[src/rtl/branch_pc_pkg.sv]
// Shared encodings for the fetch PC / branch tag block: FSM states, reset PC,
// tag sizing and the circular kill-mask helper.
package branch_pc_pkg;
  localparam int          TAG_W    = 2;
  localparam int          NUM_TAGS = 1 << TAG_W;
  localparam logic [31:0] RESET_PC = 32'h0000_0000;

  typedef logic [TAG_W-1:0]    tag_t;
  typedef logic [NUM_TAGS-1:0] tag_mask_t;

  typedef enum logic [1:0] {
    ST_IDLE  = 2'd0,
    ST_RUN   = 2'd1,
    ST_FLUSH = 2'd2
  } state_e;

  // Tags strictly younger than 'from' up to tail-1; tail==from means the ring is full.
  function automatic tag_mask_t kill_mask(tag_t from, tag_t tail);
    tag_t      span;
    tag_t      idx;
    tag_mask_t m;
    m    = '0;
    span = tail - from;
    for (int i = 1; i < NUM_TAGS; i++) begin
      idx = from + tag_t'(i);
      if (span == '0 || tag_t'(i) < span) m[idx] = 1'b1;
    end
    return m;
  endfunction
endpackage

[src/rtl/branch_pc_if.sv]
// Fetch / decode / branch-unit signal bundle; master drives the block inputs.
interface branch_pc_if;
  import branch_pc_pkg::*;

  logic        fetchReady;
  logic        bAllocReq;
  logic        BranchResultEn;
  logic [31:0] BranchAddr;
  tag_t        bFreeNum;
  logic        misTaken;

  logic [31:0] PC;
  logic        fetchEn;
  tag_t        bAllocNum;
  logic        bAllocGnt;
  logic        bFull;
  logic        flush;
  tag_mask_t   flushMask;

  modport master (
    output fetchReady, bAllocReq, BranchResultEn, BranchAddr, bFreeNum, misTaken,
    input  PC, fetchEn, bAllocNum, bAllocGnt, bFull, flush, flushMask
  );

  modport slave (
    input  fetchReady, bAllocReq, BranchResultEn, BranchAddr, bFreeNum, misTaken,
    output PC, fetchEn, bAllocNum, bAllocGnt, bFull, flush, flushMask
  );
endinterface

[src/rtl/branch_tag_mgr.sv]
// Branch tag ring: busy bitmap, tail allocation pointer, free and mispredict
// kill handling. Mispredict detection and kill mask are combinational.
module branch_tag_mgr
  import branch_pc_pkg::*;
(
  input  logic      clk,
  input  logic      rst,
  input  logic      alloc_gnt_i,
  input  logic      result_en_i,
  input  logic      mis_taken_i,
  input  tag_t      free_tag_i,
  output tag_t      tail_o,
  output logic      full_o,
  output logic      mispredict_o,
  output tag_mask_t kill_mask_o
);
  tag_mask_t busy_q, busy_d;
  tag_t      tail_q, tail_d;

  assign tail_o       = tail_q;
  assign full_o       = busy_q[tail_q];
  assign mispredict_o = result_en_i & mis_taken_i & busy_q[free_tag_i];
  assign kill_mask_o  = mispredict_o ? kill_mask(free_tag_i, tail_q) : '0;

  always_comb begin
    busy_d = busy_q;
    tail_d = tail_q;
    if (mispredict_o) begin
      // Rewind the ring to just after the mispredicted branch.
      busy_d             = busy_q & ~kill_mask_o;
      busy_d[free_tag_i] = 1'b0;
      tail_d             = free_tag_i + tag_t'(1);
    end else begin
      if (result_en_i && !mis_taken_i) busy_d[free_tag_i] = 1'b0;
      if (alloc_gnt_i) begin
        busy_d[tail_q] = 1'b1;
        tail_d         = tail_q + tag_t'(1);
      end
    end
  end

  always_ff @(posedge clk or negedge rst) begin
    if (!rst) begin
      busy_q <= '0;
      tail_q <= '0;
    end else begin
      busy_q <= busy_d;
      tail_q <= tail_d;
    end
  end
endmodule

[src/rtl/branch_pc.sv]
// Fetch PC sequencer with IDLE/RUN/FLUSH state machine; redirects on branch
// mispredict and gates tag grants from branch_tag_mgr.
module branch_pc
  import branch_pc_pkg::*;
(
  input  logic        clk,
  input  logic        rst,
  branch_pc_if.slave  bus
);
  state_e      state_q;
  logic [31:0] pc_q;
  logic        fetch_en_q;

  tag_t        tail;
  logic        full;
  logic        mispredict;
  tag_mask_t   kill;
  logic        alloc_gnt;

  assign alloc_gnt = bus.bAllocReq & ~full & (state_q == ST_RUN) & ~mispredict;

  branch_tag_mgr u_tag_mgr (
    .clk          (clk),
    .rst          (rst),
    .alloc_gnt_i  (alloc_gnt),
    .result_en_i  (bus.BranchResultEn),
    .mis_taken_i  (bus.misTaken),
    .free_tag_i   (bus.bFreeNum),
    .tail_o       (tail),
    .full_o       (full),
    .mispredict_o (mispredict),
    .kill_mask_o  (kill)
  );

  always_ff @(posedge clk or negedge rst) begin
    if (!rst) begin
      state_q    <= ST_IDLE;
      pc_q       <= RESET_PC;
      fetch_en_q <= 1'b0;
    end else if (mispredict) begin
      // Redirect beats any concurrent fetch accept.
      state_q    <= ST_FLUSH;
      pc_q       <= bus.BranchAddr;
      fetch_en_q <= 1'b0;
    end else begin
      case (state_q)
        ST_IDLE: begin
          state_q    <= ST_RUN;
          fetch_en_q <= 1'b1;
        end
        ST_RUN: begin
          if (bus.fetchReady) pc_q <= pc_q + 32'd4;
        end
        ST_FLUSH: begin
          state_q    <= ST_RUN;
          fetch_en_q <= 1'b1;
        end
        default: begin
          state_q    <= ST_IDLE;
          fetch_en_q <= 1'b0;
        end
      endcase
    end
  end

  assign bus.PC        = pc_q;
  assign bus.fetchEn   = fetch_en_q;
  assign bus.bAllocNum = tail;
  assign bus.bAllocGnt = alloc_gnt;
  assign bus.bFull     = full;
  assign bus.flush     = mispredict;
  assign bus.flushMask = kill;
endmodule

[src/flat_wrapper.sv]
// flat-port wrapper written by rule: the top's interface ports become plain ports
module branch_pc_flat import branch_pc_pkg::*;
  (clk, rst, bus_fetchReady, bus_bAllocReq, bus_BranchResultEn, bus_BranchAddr, bus_bFreeNum, bus_misTaken, bus_PC, bus_fetchEn, bus_bAllocNum, bus_bAllocGnt, bus_bFull, bus_flush, bus_flushMask);
  branch_pc_if bus_i ();
  input  logic clk;
  input  logic rst;
  input wire logic [$bits(bus_i.fetchReady)-1:0] bus_fetchReady;
  input wire logic [$bits(bus_i.bAllocReq)-1:0] bus_bAllocReq;
  input wire logic [$bits(bus_i.BranchResultEn)-1:0] bus_BranchResultEn;
  input wire logic [$bits(bus_i.BranchAddr)-1:0] bus_BranchAddr;
  input wire logic [$bits(bus_i.bFreeNum)-1:0] bus_bFreeNum;
  input wire logic [$bits(bus_i.misTaken)-1:0] bus_misTaken;
  output wire logic [$bits(bus_i.PC)-1:0] bus_PC;
  output wire logic [$bits(bus_i.fetchEn)-1:0] bus_fetchEn;
  output wire logic [$bits(bus_i.bAllocNum)-1:0] bus_bAllocNum;
  output wire logic [$bits(bus_i.bAllocGnt)-1:0] bus_bAllocGnt;
  output wire logic [$bits(bus_i.bFull)-1:0] bus_bFull;
  output wire logic [$bits(bus_i.flush)-1:0] bus_flush;
  output wire logic [$bits(bus_i.flushMask)-1:0] bus_flushMask;
  assign bus_i.fetchReady = bus_fetchReady;
  assign bus_i.bAllocReq = bus_bAllocReq;
  assign bus_i.BranchResultEn = bus_BranchResultEn;
  assign bus_i.BranchAddr = bus_BranchAddr;
  assign bus_i.bFreeNum = bus_bFreeNum;
  assign bus_i.misTaken = bus_misTaken;
  assign bus_PC = bus_i.PC;
  assign bus_fetchEn = bus_i.fetchEn;
  assign bus_bAllocNum = bus_i.bAllocNum;
  assign bus_bAllocGnt = bus_i.bAllocGnt;
  assign bus_bFull = bus_i.bFull;
  assign bus_flush = bus_i.flush;
  assign bus_flushMask = bus_i.flushMask;
  branch_pc u_core (.clk(clk), .rst(rst), .bus(bus_i));
endmodule
[config.mk]
export PLATFORM = ihp-sg13g2
export DESIGN_NAME = branch_pc_flat
export DESIGN_NICKNAME = d
export VERILOG_FILES = /design/src/rtl/branch_pc_pkg.sv /design/src/rtl/branch_pc_if.sv /design/src/rtl/branch_tag_mgr.sv /design/src/rtl/branch_pc.sv /design/src/flat_wrapper.sv
export SDC_FILE = /design/constraint.sdc
export NUM_CORES = 1
export LEC_CHECK = 0
export ABC_AREA = 1
export BUFFER_PORTS_ARGS = -buffer_cell sg13g2_buf_2
export CORE_MARGIN = 25
export CORE_UTILIZATION = 45
export CTS_CLUSTER_DIAMETER = 80
export CTS_CLUSTER_SIZE = 8
export DETAILED_ROUTE_END_ITERATION = 7
export HOLD_SLACK_MARGIN = 0.06
export PLACE_DENSITY = 0.72
export SYNTH_ARGS = -nofsm -noshare
export SYNTH_HDL_FRONTEND = slang
export SYNTH_SLANG_ARGS = --single-unit
[constraint.sdc]
create_clock -name clk -period 4.96 [get_ports clk]
set_clock_uncertainty 0.05 [all_clocks]
set_input_delay 0 -clock clk [delete_from_list [all_inputs] [get_ports clk]]
set_output_delay 0 -clock clk [all_outputs]
set_load 0.02 [all_outputs]
=== After elaboration in Yosys (flattened, before gate mapping) ===
Index checks and enable logic that the tools add are counted.

* Equality and inequality tests: 3
* $lt $le $gt $ge: 12
* Multiplexer cells: 31
* Add/subtract/negate cells: 6
* Bitwise operators: 15
* Reduce and logical (&&, ||, !) cells: 16

{| class="wikitable"
|+ Operator list
! operator !! number
|-
| 2-to-1 mux 32 bit || 3
|-
| adder 32 x 3 -> 32 bit (second input constant) || 1
|-
| 2-to-1 mux 4 bit || 8
|-
| < comparator 2 x 3 -> 1 bit (second input constant) || 5
|-
| AND 4 bit || 3
|-
| bitwise OR 4 bit || 3
|-
| demux 1 bit (select 2 bit) || 5
|-
| greater-or-equal comparator 2 x 1 -> 1 bit (second input constant) || 5
|-
| 2-to-1 mux 1 bit || 8
|-
| inverter 4 bit || 2
|-
| logical AND 1 bit || 6
|-
| 2-to-1 mux 2 bit || 3
|-
| nonzero test 2 bit || 3
|-
| AND 1 bit || 5
|-
| adder 2 x 1 -> 2 bit (second input constant) || 2
|-
| adder 2 bit (second input constant) || 2
|-
| binary-select mux 1 bit (select 2 bit) || 2
|-
| zero test 2 bit || 2
|-
| case mux 2 bit (2 select lines) || 1
|-
| equality test 2 x 1 -> 1 bit (second input constant) || 1
|-
| equality test 2 bit (second input constant) || 1
|-
| logical OR 1 bit || 2
|-
| < comparator 1 x 2 -> 1 bit (first input constant) || 1
|-
| < comparator 2 bit (first input constant) || 1
|-
| 7 further kinds || 8
|}

* Word-level logic and storage cells: 88
* Bits in registers: 41
* Output and inout port bits: 42
* Input port bits: 40

=== Depth between registers and ports, before layout ===
Gate-level depths: netlist of run 1.

* Word-level depth: 15
* Mapped depth: 15
* Depth with buffers taken out: 15

=== Cells and area by module ===
From an unflattened synthesis of run 1, not the netlist that was laid out.

* Cell total of the unflattened synthesis: 292
* Area, all modules: 4286.5 µm²

{| class="wikitable"
|+ Modules (own cells, without submodules)
! module !! cells each !! times used !! area an instance (µm²)
|-
| branch_pc || 203 || 1 || 3272.3
|-
| branch_tag_mgr || 89 || 1 || 1014.2
|}

=== Worst setup path after synthesis of run 1 ===
No wires, ideal clock.

* Path type: reg-to-reg
* Start point: register u_core.pc_q[4], in the netlist u_core.bus.PC[4]
* End point: register u_core.pc_q[31], in the netlist u_core.bus.PC[31]
* Path buffers: 0
* Setup time: 0.119 ns
* Data required time: 4.791 ns
* Clock period less this slack: 2.423 ns
* Path slack: 2.537 ns
* Arrival: 2.254 ns
* Cell stages (with the launch flop): 16
* Path through: dfrbpq_1 > nand3_1 > nor3_2 > nand4_1 > nor3_2 > nand4_1 > nor3_2 > nand4_1 > nor3_2 > nand4_1 > nor3_2 > nand3_1 > nand2_1 > nand3_1 > nand2_1 > nand2_1

* Word-level cells in the longest chain between the ends: 4

{| class="wikitable"
|+ RTL lines
! item !! line !! RTL
|-
| start: declaration || branch_pc.sv:11 || <nowiki>logic [31:0] pc_q;</nowiki>
|-
| start signal: assignment || branch_pc.sv:43 || <nowiki>pc_q <= bus.BranchAddr;</nowiki>
|-
| start signal: assignment || branch_pc.sv:52 || <nowiki>if (bus.fetchReady) pc_q <= pc_q + 32'd4;</nowiki>
|-
| adder 32 x 3 -> 32 bit || branch_pc.sv:52 ||
|-
| 2-to-1 mux 32 bit || branch_pc.sv:52 ||
|-
| 2-to-1 mux 32 bit || branch_pc.sv:46 || <nowiki>case (state_q)</nowiki>
|-
| 2-to-1 mux 32 bit || branch_pc.sv:40 || <nowiki>end else if (mispredict) begin</nowiki>
|}

No other way between the ends. The select of a mux whose other input is x is not followed.
A chain may end at the register's enable or synchronous reset.

=== Final worst setup path of run 1 ===
Ends and elaborated chain as after synthesis.

==> results of run 1 <==
## per-layer routing
metal   vias to the layer above  track usage  wire length, um
Metal1                     1288            -                -
Metal2                     1057        0.168             5640
Metal4                        0            0              223
Metal3                       53        0.102             4510
Metal5                        -            0                0
## worst max-delay path: cells and delay by family (launching register included)
family / cells / cell delay (ns)
simple gates: 15 / 2.43
flops: 1 / 0.22
## layout make-up
| cell class | count | area [sq um] | area share |
|---|---|---|---|
| inverters | 39 | 212 | 0.0371 |
| multi-input cells | 200 | 1870 | 0.326 |
| repair buffers | 142 | 1550 | 0.271 |
| flip-flops and latches | 40 | 1960 | 0.343 |
| clock buffers | 9 | 131 | 0.0228 |
## registers in the layout, indices dropped and copies added, names as in the netlist
signal,flops
u_core.state_q,2
u_core.u_tag_mgr.busy_q,4
u_core.bus.PC,32
u_core.u_tag_mgr.tail_o,2
## final timing paths
check / start / end / slack [ns] / cells past startpoint
worst max-delay path: u_core.bus.PC[4]$_DFFE_PN0P_ / u_core.bus.PC[31]$_DFFE_PN0P_ / 2.15 / 15
worst min-delay path: bus_bFreeNum[1] / u_core.u_tag_mgr.busy_q[0]$_DFF_PN0_ / 0.08 / 5
worst max register to register: u_core.bus.PC[4]$_DFFE_PN0P_ / u_core.bus.PC[31]$_DFFE_PN0P_ / 2.15 / 15
worst min register to register: u_core.state_q[1]$_DFFE_PN0P_ / u_core.state_q[0]$_DFFE_PN0P_ / 0.24 / 1
max in group asynchronous: rst / u_core.bus.PC[16]$_DFFE_PN0P_ / 3.89 / 5
min in group asynchronous: rst / u_core.u_tag_mgr.busy_q[0]$_DFF_PN0_ / 0.28 / 2
## logic make-up after synthesis
| kind of cell | share of synthesized area |
|---|---|
| buf+inv | 0.0709 |
| xor+xnor | 0.0353 |
| mux | 0.0132 |
| flops | 0.476 |
| simple gates | 0.265 |
| compound gates | 0.140 |
## metrics by stage
step	hold WS, ns	utilization	cell area (sq um)	setup WS, ns
after floorplan	0.0470	-	4120	2.54
after global placement	0.132	0.570	4920	2.31
after detailed placement	0.135	0.570	4920	2.15
after CTS	0.0771	0.663	5720	2.15
after global routing	0.0985	0.663	5720	1.73
final	0.0823	0.663	5720	2.15
## timing repair
action	4_1_cts	5_1_grt
hold buffers	41	0
endpoints found under the hold margin	39	0
gates resized for setup	0	0
## where the power goes
part           internal, mW  total [mW]  switching (mW)
combinational         0.200       0.467           0.267
sequential            0.616       0.699          0.0830
clock                0.0664       0.137          0.0699
total                 0.883        1.30           0.419
## cells in the mapped netlist, types with 6 or more instances
cell	instances
o21ai_1	24
xnor2_1	6
nand3_1	24
inv_1	39
nor3_1	7
dfrbpq_1	40
a22oi_1	25
nand2b_1	7
buf_1	7
nor2_1	23
nand4_1	6
nand2_1	56
==> flow_summary_export.csv, run 1 <==
group,metric,value,unit
critical_path,critical_path_class,"reg -> reg",
power_and_ir_drop,power_density,228,nW/um^2
cells_and_area,final_common_cell,"buf_2",
sta,max_slew.worst_pin.slew,0.445,ns
cells_and_area,final_cells,430,
cts,cts_root_buf,"buf_4",
critical_path,worstPathCellList,"nand3_1 > nor3_2 > nand4_1 > nor3_2 > nand4_1 > nor3_2 > nand4_1 > nor3_2 > nand4_1 > nor3_2 > nand3_1 > nand2_1 > nand3_1 > nand2_1 > nand2_1",
flow_run,maxCapViolCount,0,
cts,cts_tree,"done",
sta,period_share,0.566,
yosys,yosysTopAreaCellShare,0.476,
cells_and_area,num_antenna_cells,0,
global_routing,grt-ovfl-total,0,
cells_and_area,final_cell_mix,"buf_2 (81), nand2_1 (56), dlygate4sd3_1 (41), dfrbpq_1 (40), inv_1 (39)",
sta,tns,0,ns
drt,drtIter0Drc,154,
floorplanning,core-area,8620,sq um
yosys,syn_nets,328,
yosys,yosys_warnings,1,
critical_path,worst_path_max_delay_cell,"nand4_1",
sta,period_minus_slack,2.81,ns
sta,slew_headroom,0.823,
critical_path,crit_top_cell,"nor3_2",
power_and_ir_drop,p_leak,220,nW
cells_and_area,n_fill_cell,447,
cts,cts_setup_buffers,0,
sta,max_freq,356,MHz
critical_path,arrival,2.87,ns
sta,setup_violations,0,
placed_design,dp_cells,380,
yosys,synthFlopType,"dfrbpq_1",
sta,drv_fanout,0,
critical_path,crit_fanout,6,
min_path,hold_path.class,"in -> reg",
yosys,ys_seq_area_frac,0.476,
yosys,avgSynthCellArea,14.3,sq um
power_and_ir_drop,power,1.30,mW
sta,slew_viol_final,0,
outcome,outcome,"finished clean",
global_routing,track_usage,0.0656,
cts,clock_path_buffers,2,
floorplanning,initial_core_util,0.478,
global_routing,grt_start_max_net_pins,9,
drt,ant_nets,0,
drt,drc,0,
cts,h-tree-depth,3,
floorplanning,io_pins,82,
yosys,synth-seq-cells,40,
drt,firstDrtPassIters,4,
power_and_ir_drop,peakVddDrop,2780,uV
floorplanning,fp-row-count,24,
critical_path,required,5.02,ns
cts,clock-sinks,40,
floorplanning,taps,0,
global_routing,grt_pass1_vias,2406,
floorplanning,die_width,146,um
cts,path_clk_slew,0.04,ns
cts,cts_buffers,9,
yosys,yosysUniqueCellTypes,21,
cells_and_area,nets,472,
cts,worstSkewPairLatency,0.23,ns
critical_path,endpoint_kind,"flip-flop",
placed_design,gp_congestion,0.535,
drt,routed_wl,10400,um
placed_design,dpl.hpwl,7980,um
critical_path,startpoint_type,"flip-flop",
yosys,yosysTopAreaCell,"dfrbpq_1",
global_routing,antenna_found_initial,0,
drt,post_drt_via_cell_ratio,5.58,
sta,hold_viol,0,
cells_and_area,syn_to_final_growth,38.9,%
floorplanning,die_area,21200,sq um
cells_and_area,drive_gt1_frac,0.221,
critical_path,cpPeakStageDelay,0.25,ns
floorplanning,die_h,146,um
yosys,synth_area_leaders,"dfrbpq_1 (48%), nand2_1 (9.9%), a22oi_1 (6.6%)",
global_routing,grt_pass1_wl,15800,um
yosys,syn_inst,288,
placed_design,portBuffers,81,
yosys,mappedNetlistArea,4120,sq um
drt,post_drt_wl_per_cell,24.1,um
drt,vias,2398,
sta,rsz0062_at_grt,"false",
(Power assumes the default switching activity.)
==> inputs of run 2 (changes only) <==
--- a/config.mk
+++ b/config.mk
@@ -5,7 +5,7 @@
 export SDC_FILE = /design/constraint.sdc
 export NUM_CORES = 1
 export LEC_CHECK = 0
-export ABC_AREA = 1
+export ABC_AREA = 0
 export BUFFER_PORTS_ARGS = -buffer_cell sg13g2_buf_2
 export CORE_MARGIN = 25
 export CORE_UTILIZATION = 45
@@ -13,7 +13,7 @@
 export CTS_CLUSTER_SIZE = 8
 export DETAILED_ROUTE_END_ITERATION = 7
 export HOLD_SLACK_MARGIN = 0.06
-export PLACE_DENSITY = 0.72
+export PLACE_DENSITY = 0.71
 export SYNTH_ARGS = -nofsm -noshare
 export SYNTH_HDL_FRONTEND = slang
 export SYNTH_SLANG_ARGS = --single-unit
==> constraint.sdc (replaced) <==
create_clock -name clk -period 2.74 [get_ports clk]
set_clock_uncertainty 0.05 [all_clocks]
set_input_delay 0 -clock clk [delete_from_list [all_inputs] [get_ports clk]]
set_output_delay 0 -clock clk [all_outputs]
set_load 0.02 [all_outputs]
==> run 2 against run 1 <==
First-iteration DRC count is 0.65% lower. Clock power up 80%. Design area rose by 2.8%. Register-to-register slack got worse by 1.1 ns. Sequential cell count unchanged. Synthesized area rose by 7.1%. Largest power group unchanged.
==> flow_summary_export.csv, run 2 <==
group,metric,value,unit
cts,cts_tree,"done",
sta,slew_viol_final,0,
sta,rsz0062_at_grt,"false",
critical_path,arrival,1.80,ns
drt,vias,2342,
yosys,synth_compound_area_frac,0.102,
floorplanning,taps,0,
floorplanning,initial_core_util,0.474,
drt,post_drt_wl_per_cell,26.2,um
sta,max_slew.worst_pin.slew,0.404,ns
placed_design,gp_congestion,0.551,
drt,post_drt_via_cell_ratio,5.74,
critical_path,crit_fanout,8,
floorplanning,io_pins,82,
critical_path,required,2.80,ns
drt,firstDrtPassIters,4,
drt,ant_nets,0,
global_routing,grt_start_max_net_pins,9,
cts,cts_setup_buffers,0,
yosys,syn_nets,310,
cells_and_area,final_cell_area,5880,sq um
global_routing,grt_pass1_wl,16400,um
floorplanning,core-area,9300,sq um
cts,cts_buffers,9,
yosys,mappedNetlistArea,4410,sq um
cells_and_area,final_cell_mix,"buf_2 (81), nand2_1 (44), dlygate4sd3_1 (42), o21ai_1 (40), dfrbpq_1 (40)",
yosys,synth-seq-cells,40,
yosys,synthMostInstantiatedCell,"nand2_1",
outcome,outcome,"finished clean",
sta,max_freq,576,MHz
yosys,yosysUniqueCellTypes,31,
critical_path,critical_path_class,"in -> reg",
power_and_ir_drop,power_density,424,nW/um^2
placed_design,portBuffers,81,
yosys,synth_area_leaders,"dfrbpq_1 (44%), o21ai_1 (8.2%), xnor2_1 (8.2%)",
cts,clock-sinks,40,
cells_and_area,largest_register_ffs,32,
cells_and_area,utilization,0.632,
yosys,synth-simple-area-share,0.242,
sta,setup_violations,0,
sta,period_minus_slack,1.74,ns
floorplanning,die_area,22200,sq um
cts,cts_root_buf,"buf_4",
drt,routed_wl,10700,um
cells_and_area,num_antenna_cells,0,
cells_and_area,syn_to_final_growth,33.2,%
sta,drv_fanout,0,
sta,slew_headroom,0.839,
flow_run,maxCapViolCount,0,
sta,tns,0,ns
sta,hold_viol,0,
global_routing,antenna_found_initial,0,
min_path,hold_path.class,"in -> reg",
cts,worstSkewPairLatency,0.23,ns
cells_and_area,nets,450,
global_routing,track_usage,0.0665,
yosys,yosysTopAreaCellShare,0.444,
critical_path,startpoint_type,"input port",
placed_design,dp_cells,357,
floorplanning,die_width,149,um
global_routing,grt_pass1_vias,2427,
yosys,yosys-top-cells-count,"nand2_1 (44), dfrbpq_1 (40), o21ai_1 (40)",
floorplanning,die_h,149,um
critical_path,endpoint_kind,"flip-flop",
yosys,yosysTopAreaCell,"dfrbpq_1",
power_and_ir_drop,peakVddDrop,6900,uV
yosys,synth-xor-area-share,0.105,
cts,path_clk_slew,0.04,ns
yosys,synthFlopType,"dfrbpq_1",
yosys,yosys_warnings,1,
cts,h-tree-depth,3,
global_routing,grt-ovfl-total,0,
yosys,ys_seq_area_frac,0.444,
drt,drc,0,
placed_design,place_area,5060,sq um
cells_and_area,drive_gt1_frac,0.238,
yosys,synth_comb_area_leader,"simple AND/OR/NAND/NOR gates",
power_and_ir_drop,p_leak,253,nW
cts,cts_resized,0,
drt,drtIter0Drc,153,
yosys,synth_mux_area_frac,0.0333,
sta,period_share,0.634,
floorplanning,fp-row-count,25,
cts,clock_path_buffers,2,
placed_design,dpl.hpwl,8130,um
cells_and_area,final_common_cell,"buf_2",
cts,ctsHoldBuffers,42,
yosys,avgSynthCellArea,16.3,sq um
yosys,syn_inst,270,
cells_and_area,final_cells,408,
[run 2: worst paths after layout]
kind	slack [ns]	end	start	cells past startpoint
min in group asynchronous	0.30	u_core.bus.PC[31]$_DFFE_PN0P_	rst	2
worst max-delay path	1.00	u_core.bus.PC[12]$_DFFE_PN0P_	bus_bFreeNum[1]	10
worst max register to register	1.02	u_core.bus.PC[12]$_DFFE_PN0P_	u_core.u_tag_mgr.busy_q[1]$_DFF_PN0_	8
max in group asynchronous	1.77	u_core.u_tag_mgr.busy_q[3]$_DFF_PN0_	rst	4
worst min register to register	0.25	u_core.state_q[0]$_DFFE_PN0P_	u_core.state_q[1]$_DFFE_PN0P_	1
worst min-delay path	0.10	u_core.bus.PC[3]$_DFFE_PN0P_	bus_fetchReady	5
[run 2: logic make-up after synthesis]
family / after synthesis
xor+xnor: 32
flops: 40
simple gates: 112
compound gates: 49
buf+inv: 30
mux: 7
[run 2: per-layer routing]
metal / GRT usage / vias to the layer above / routed length, um / share of wire
Metal3: 0.103 / 62 / 4620 / 0.43
Metal1: - / 1246 / - / -
Metal2: 0.171 / 1034 / 5700 / 0.53
Metal5: 0 / - / 0 / 0
Metal4: 0 / 0 / 375 / 0.035
[run 2: critical path: stages]
cell and delay, ns:
dlygate4sd3_1 0.36, buf_2 0.12, nor2b_1 0.11, a22oi_1 0.11
nand2b_1 0.15, inv_2 0.08, nand2_1 0.06, dlygate4sd3_1 0.39
o21ai_1 0.04, dlygate4sd3_1 0.38
[run 2: where the power goes]
group          total, mW  internal (mW)  switching, mW
logic              0.905          0.427          0.478
registers           1.34           1.15          0.188
clock network      0.247          0.120          0.126
total               2.49           1.70          0.793
[run 2: through the flow]
stage / setup WS (ns) / power (mW) / hold WS, ns
2_1_floorplan: 1.46 / 1.84 / 0.0456
3_3_place_gp: 1.28 / 2.16 / 0.109
3_5_place_dp: 1.22 / 2.18 / 0.113
4_1_cts: 1.05 / 2.50 / 0.0926
5_1_grt: 0.910 / 2.64 / 0.104
6_report: 1.00 / 2.49 / 0.103
[run 2: layout make-up]
type / instances / area [sq um]
fill: 481 / 3420
multi-input combinational: 200 / 2130
sequential: 40 / 1960
timing repair buffer: 144 / 1570
clock buffer: 9 / 131
inverter: 15 / 83.5
==> inputs of run 3 (changes only) <==
--- a/config.mk
+++ b/config.mk
@@ -5,7 +5,7 @@
 export SDC_FILE = /design/constraint.sdc
 export NUM_CORES = 1
 export LEC_CHECK = 0
-export ABC_AREA = 0
+export ABC_AREA = 1
 export BUFFER_PORTS_ARGS = -buffer_cell sg13g2_buf_2
 export CORE_MARGIN = 25
 export CORE_UTILIZATION = 45
@@ -13,7 +13,7 @@
 export CTS_CLUSTER_SIZE = 8
 export DETAILED_ROUTE_END_ITERATION = 7
 export HOLD_SLACK_MARGIN = 0.06
-export PLACE_DENSITY = 0.71
+export PLACE_DENSITY = 0.72
 export SYNTH_ARGS = -nofsm -noshare
 export SYNTH_HDL_FRONTEND = slang
 export SYNTH_SLANG_ARGS = --single-unit
==> constraint.sdc (replaced) <==
create_clock -name clk -period 1.82 [get_ports clk]
set_clock_uncertainty 0.05 [all_clocks]
set_input_delay 0 -clock clk [delete_from_list [all_inputs] [get_ports clk]]
set_output_delay 0 -clock clk [all_outputs]
set_load 0.02 [all_outputs]
==> run 3 against run 2 <==
The run now ends with negative setup slack unresolved. Cell count rose by 13%. Via count rose by 7.3%. Wire length fell by 2.2%. Hold slack got worse by 0.030 ns. Clock power rose by 74%. Die area fell by 4.4%. Global-route usage rose by 0.11 points. Critical path type is now reg -> reg. Critical endpoint is now u_core.bus.PC[28]$_DFFE_PN0P_.
==> flow_summary_export.csv, run 3 (same netlist as run 1, synthesis figures left out) <==
group,metric,value,unit
cells_and_area,syn_to_final_growth,45.2,%
drt,ant_nets,0,
floorplanning,initial_core_util,0.478,
global_routing,grt_pass1_vias,2557,
drt,wl_metal4,299,um
cts,cts_tree,"done",
cells_and_area,nets,496,
critical_path,startpoint_type,"flip-flop",
sta,tns,-1.32,ns
cells_and_area,final_common_cell,"buf_2",
floorplanning,core-area,8620,sq um
floorplanning,taps,0,
sta,slew_headroom,0.896,
min_path,hold_path.class,"in -> reg",
critical_path,crit_fanout,4,
drt,wl_metal3,4590,um
placed_design,portBuffers,81,
cells_and_area,drive_gt1_frac,0.234,
cells_and_area,n_fill_cell,443,
sta,rsz0062_at_grt,"true",
cells_and_area,final_cell_mix,"buf_2 (85), nand2_1 (56), buf_1 (47), dlygate4sd3_1 (40), dfrbpq_1 (37)",
power_and_ir_drop,switching_share,0.320,
cts,cts_root_buf,"buf_4",
critical_path,worst_path_max_delay_cell,"dfrbpq_2",
floorplanning,fp-row-count,24,
global_routing,track_usage,0.0676,
power_and_ir_drop,p_clk_frac,0.118,
power_and_ir_drop,power_density,610,nW/um^2
global_routing,grt_start_max_net_pins,9,
critical_path,worstPathCellList,"nand3_1 > nor3_2 > nand4_1 > nor3_2 > nand4_1 > buf_2 > nor3_2 > nand4_1 > nor3_2 > nand4_1 > nor3_2 > buf_1 > nand2_1 > nand2_1 > nand3_1 > nand2_1",
power_and_ir_drop,peakVddDrop,6210,uV
drt,firstDrtPassIters,4,
sta,drv_fanout,0,
placed_design,gp_congestion,0.534,
floorplanning,die_area,21200,sq um
critical_path,arrival,2.12,ns
critical_path,required,1.88,ns
power_and_ir_drop,p_leak,203,nW
power_and_ir_drop,switching_power,1.17,mW
cells_and_area,largest_register_ffs,32,
global_routing,antenna_found_initial,0,
power_and_ir_drop,p_seq_frac,0.516,
floorplanning,io_pins,82,
critical_path,critical_path_class,"reg -> reg",
outcome,outcome,"complete, but fails checks",
cts,cts_buffers,9,
drt,routed_wl,10500,um
cts,clock-sinks,40,
sta,max_freq,486,MHz
drt,vias,2512,
drt,wl_metal2,5560,um
power_and_ir_drop,comb_power_share,0.365,
placed_design,dpl.hpwl,8110,um
sta,max_slew.worst_pin.slew,0.261,ns
floorplanning,die_h,146,um
critical_path,cpPeakStageDelay,0.19,ns
global_routing,grt-ovfl-total,0,
power_and_ir_drop,power,3.65,mW
flow_run,maxCapViolCount,0,
drt,drc,0,
critical_path,crit_top_cell,"nor3_2",
drt,drtIter0Drc,155,
cts,clock_path_buffers,2,
power_and_ir_drop,internal-power,2.48,mW
cts,h-tree-depth,3,
outcome,violations,"negative setup slack",
floorplanning,die_width,146,um
sta,period_share,1.13,
sta,period_minus_slack,2.06,ns
drt,post_drt_via_cell_ratio,5.45,
sta,slew_viol_final,0,
cts,path_clk_slew,0.04,ns
critical_path,endpoint_kind,"flip-flop",
cts,worstSkewPairLatency,0.23,ns
cells_and_area,num_antenna_cells,0,
global_routing,grt_pass1_wl,16400,um
sta,setup_violations,8,
sta,hold_viol,0,
sta,setup_ws,-0.238,ns
drt,post_drt_wl_per_cell,22.7,um
## run 3: changes by cell type in the layout (fill, tap and decap cells not counted), moves of 14 or more
| cell | previous run | this run |
|---|---|---|
| o21ai_1 | 40 | 24 |
| nand3_1 | 10 | 24 |
| xnor2_1 | 25 | 6 |
| inv_1 | 14 | 36 |
| buf_1 | 21 | 47 |
| nor2_1 | 7 | 23 |
| a22oi_1 | 1 | 25 |
## run 3: area by class of cell
class,instances,area (sq um),area share
repair buffers,166,1730,0.289
inverters,39,218,0.0364
clock buffers,16,181,0.0303
flip-flops and latches,40,1970,0.329
multi-input cells,200,1890,0.315
## run 3: layer usage
| layer | GRT usage | share of wire | up-vias |
|---|---|---|---|
| Metal5 | 0 | 0.0011 | - |
| Metal4 | 0.00128 | 0.029 | 2 |
| Metal3 | 0.103 | 0.44 | 54 |
| Metal2 | 0.175 | 0.53 | 1113 |
| Metal1 | - | - | 1343 |
## run 3: repair_timing
item / CTS / global route
endpoints found under the setup margin: 9 / 12
hold buffers: 41 / 0
gates resized for setup: 2 / 7
hold endpoints to repair: 38 / 0
pin swaps: 2 / 1
setup buffers: 11 / 2
## run 3: metrics by stage
stage	utilization	setup WS, ns	cells	hold WS, ns	area, sq um
finish	0.693	-0.238	461	0.0726	5980
global route	0.693	-0.478	461	0.0950	5980
CTS	0.691	-0.205	461	0.0656	5960
detailed placement	0.588	-0.243	399	0.138	5070
global placement	0.588	-0.184	399	0.136	5070
floorplan	-	-0.558	288	0.0470	4120
## run 3: critical path: cells and delay by family, from the launching register on
family / cells / cell delay [ns]
simple gates: 14 / 1.46
buf+inv: 2 / 0.23
flops: 1 / 0.19
## run 3: power groups by stage
stage | logic [mW] | clock network, mW | registers [mW]
6_report | 1.33 | 0.431 | 1.88
5_1_grt | 1.48 | 0.479 | 1.92
4_1_cts | 1.35 | 0.441 | 1.88
3_5_place_dp | 1.26 | 0 | 1.89
3_3_place_gp | 1.24 | 0 | 1.89
2_1_floorplan | 0.562 | 0 | 2.04
## run 3: worst paths after layout
check | start | endpoint | slack [ns] | depth (start not counted)
setup / recovery | u_core.bus.PC[3]$_DFFE_PN0P_ | u_core.bus.PC[28]$_DFFE_PN0P_ | -0.24 | 16
hold / removal | bus_bFreeNum[1] | u_core.u_tag_mgr.busy_q[0]$_DFF_PN0_ | 0.07 | 5
max in group asynchronous | rst | u_core.u_tag_mgr.tail_o[0]$_DFFE_PN0P_ | 0.87 | 5
min in group asynchronous | rst | u_core.bus.PC[10]$_DFFE_PN0P_ | 0.27 | 2
hold reg to reg | u_core.state_q[1]$_DFFE_PN0P_ | u_core.state_q[0]$_DFFE_PN0P_ | 0.22 | 1
setup reg to reg | u_core.bus.PC[3]$_DFFE_PN0P_ | u_core.bus.PC[28]$_DFFE_PN0P_ | -0.24 | 16
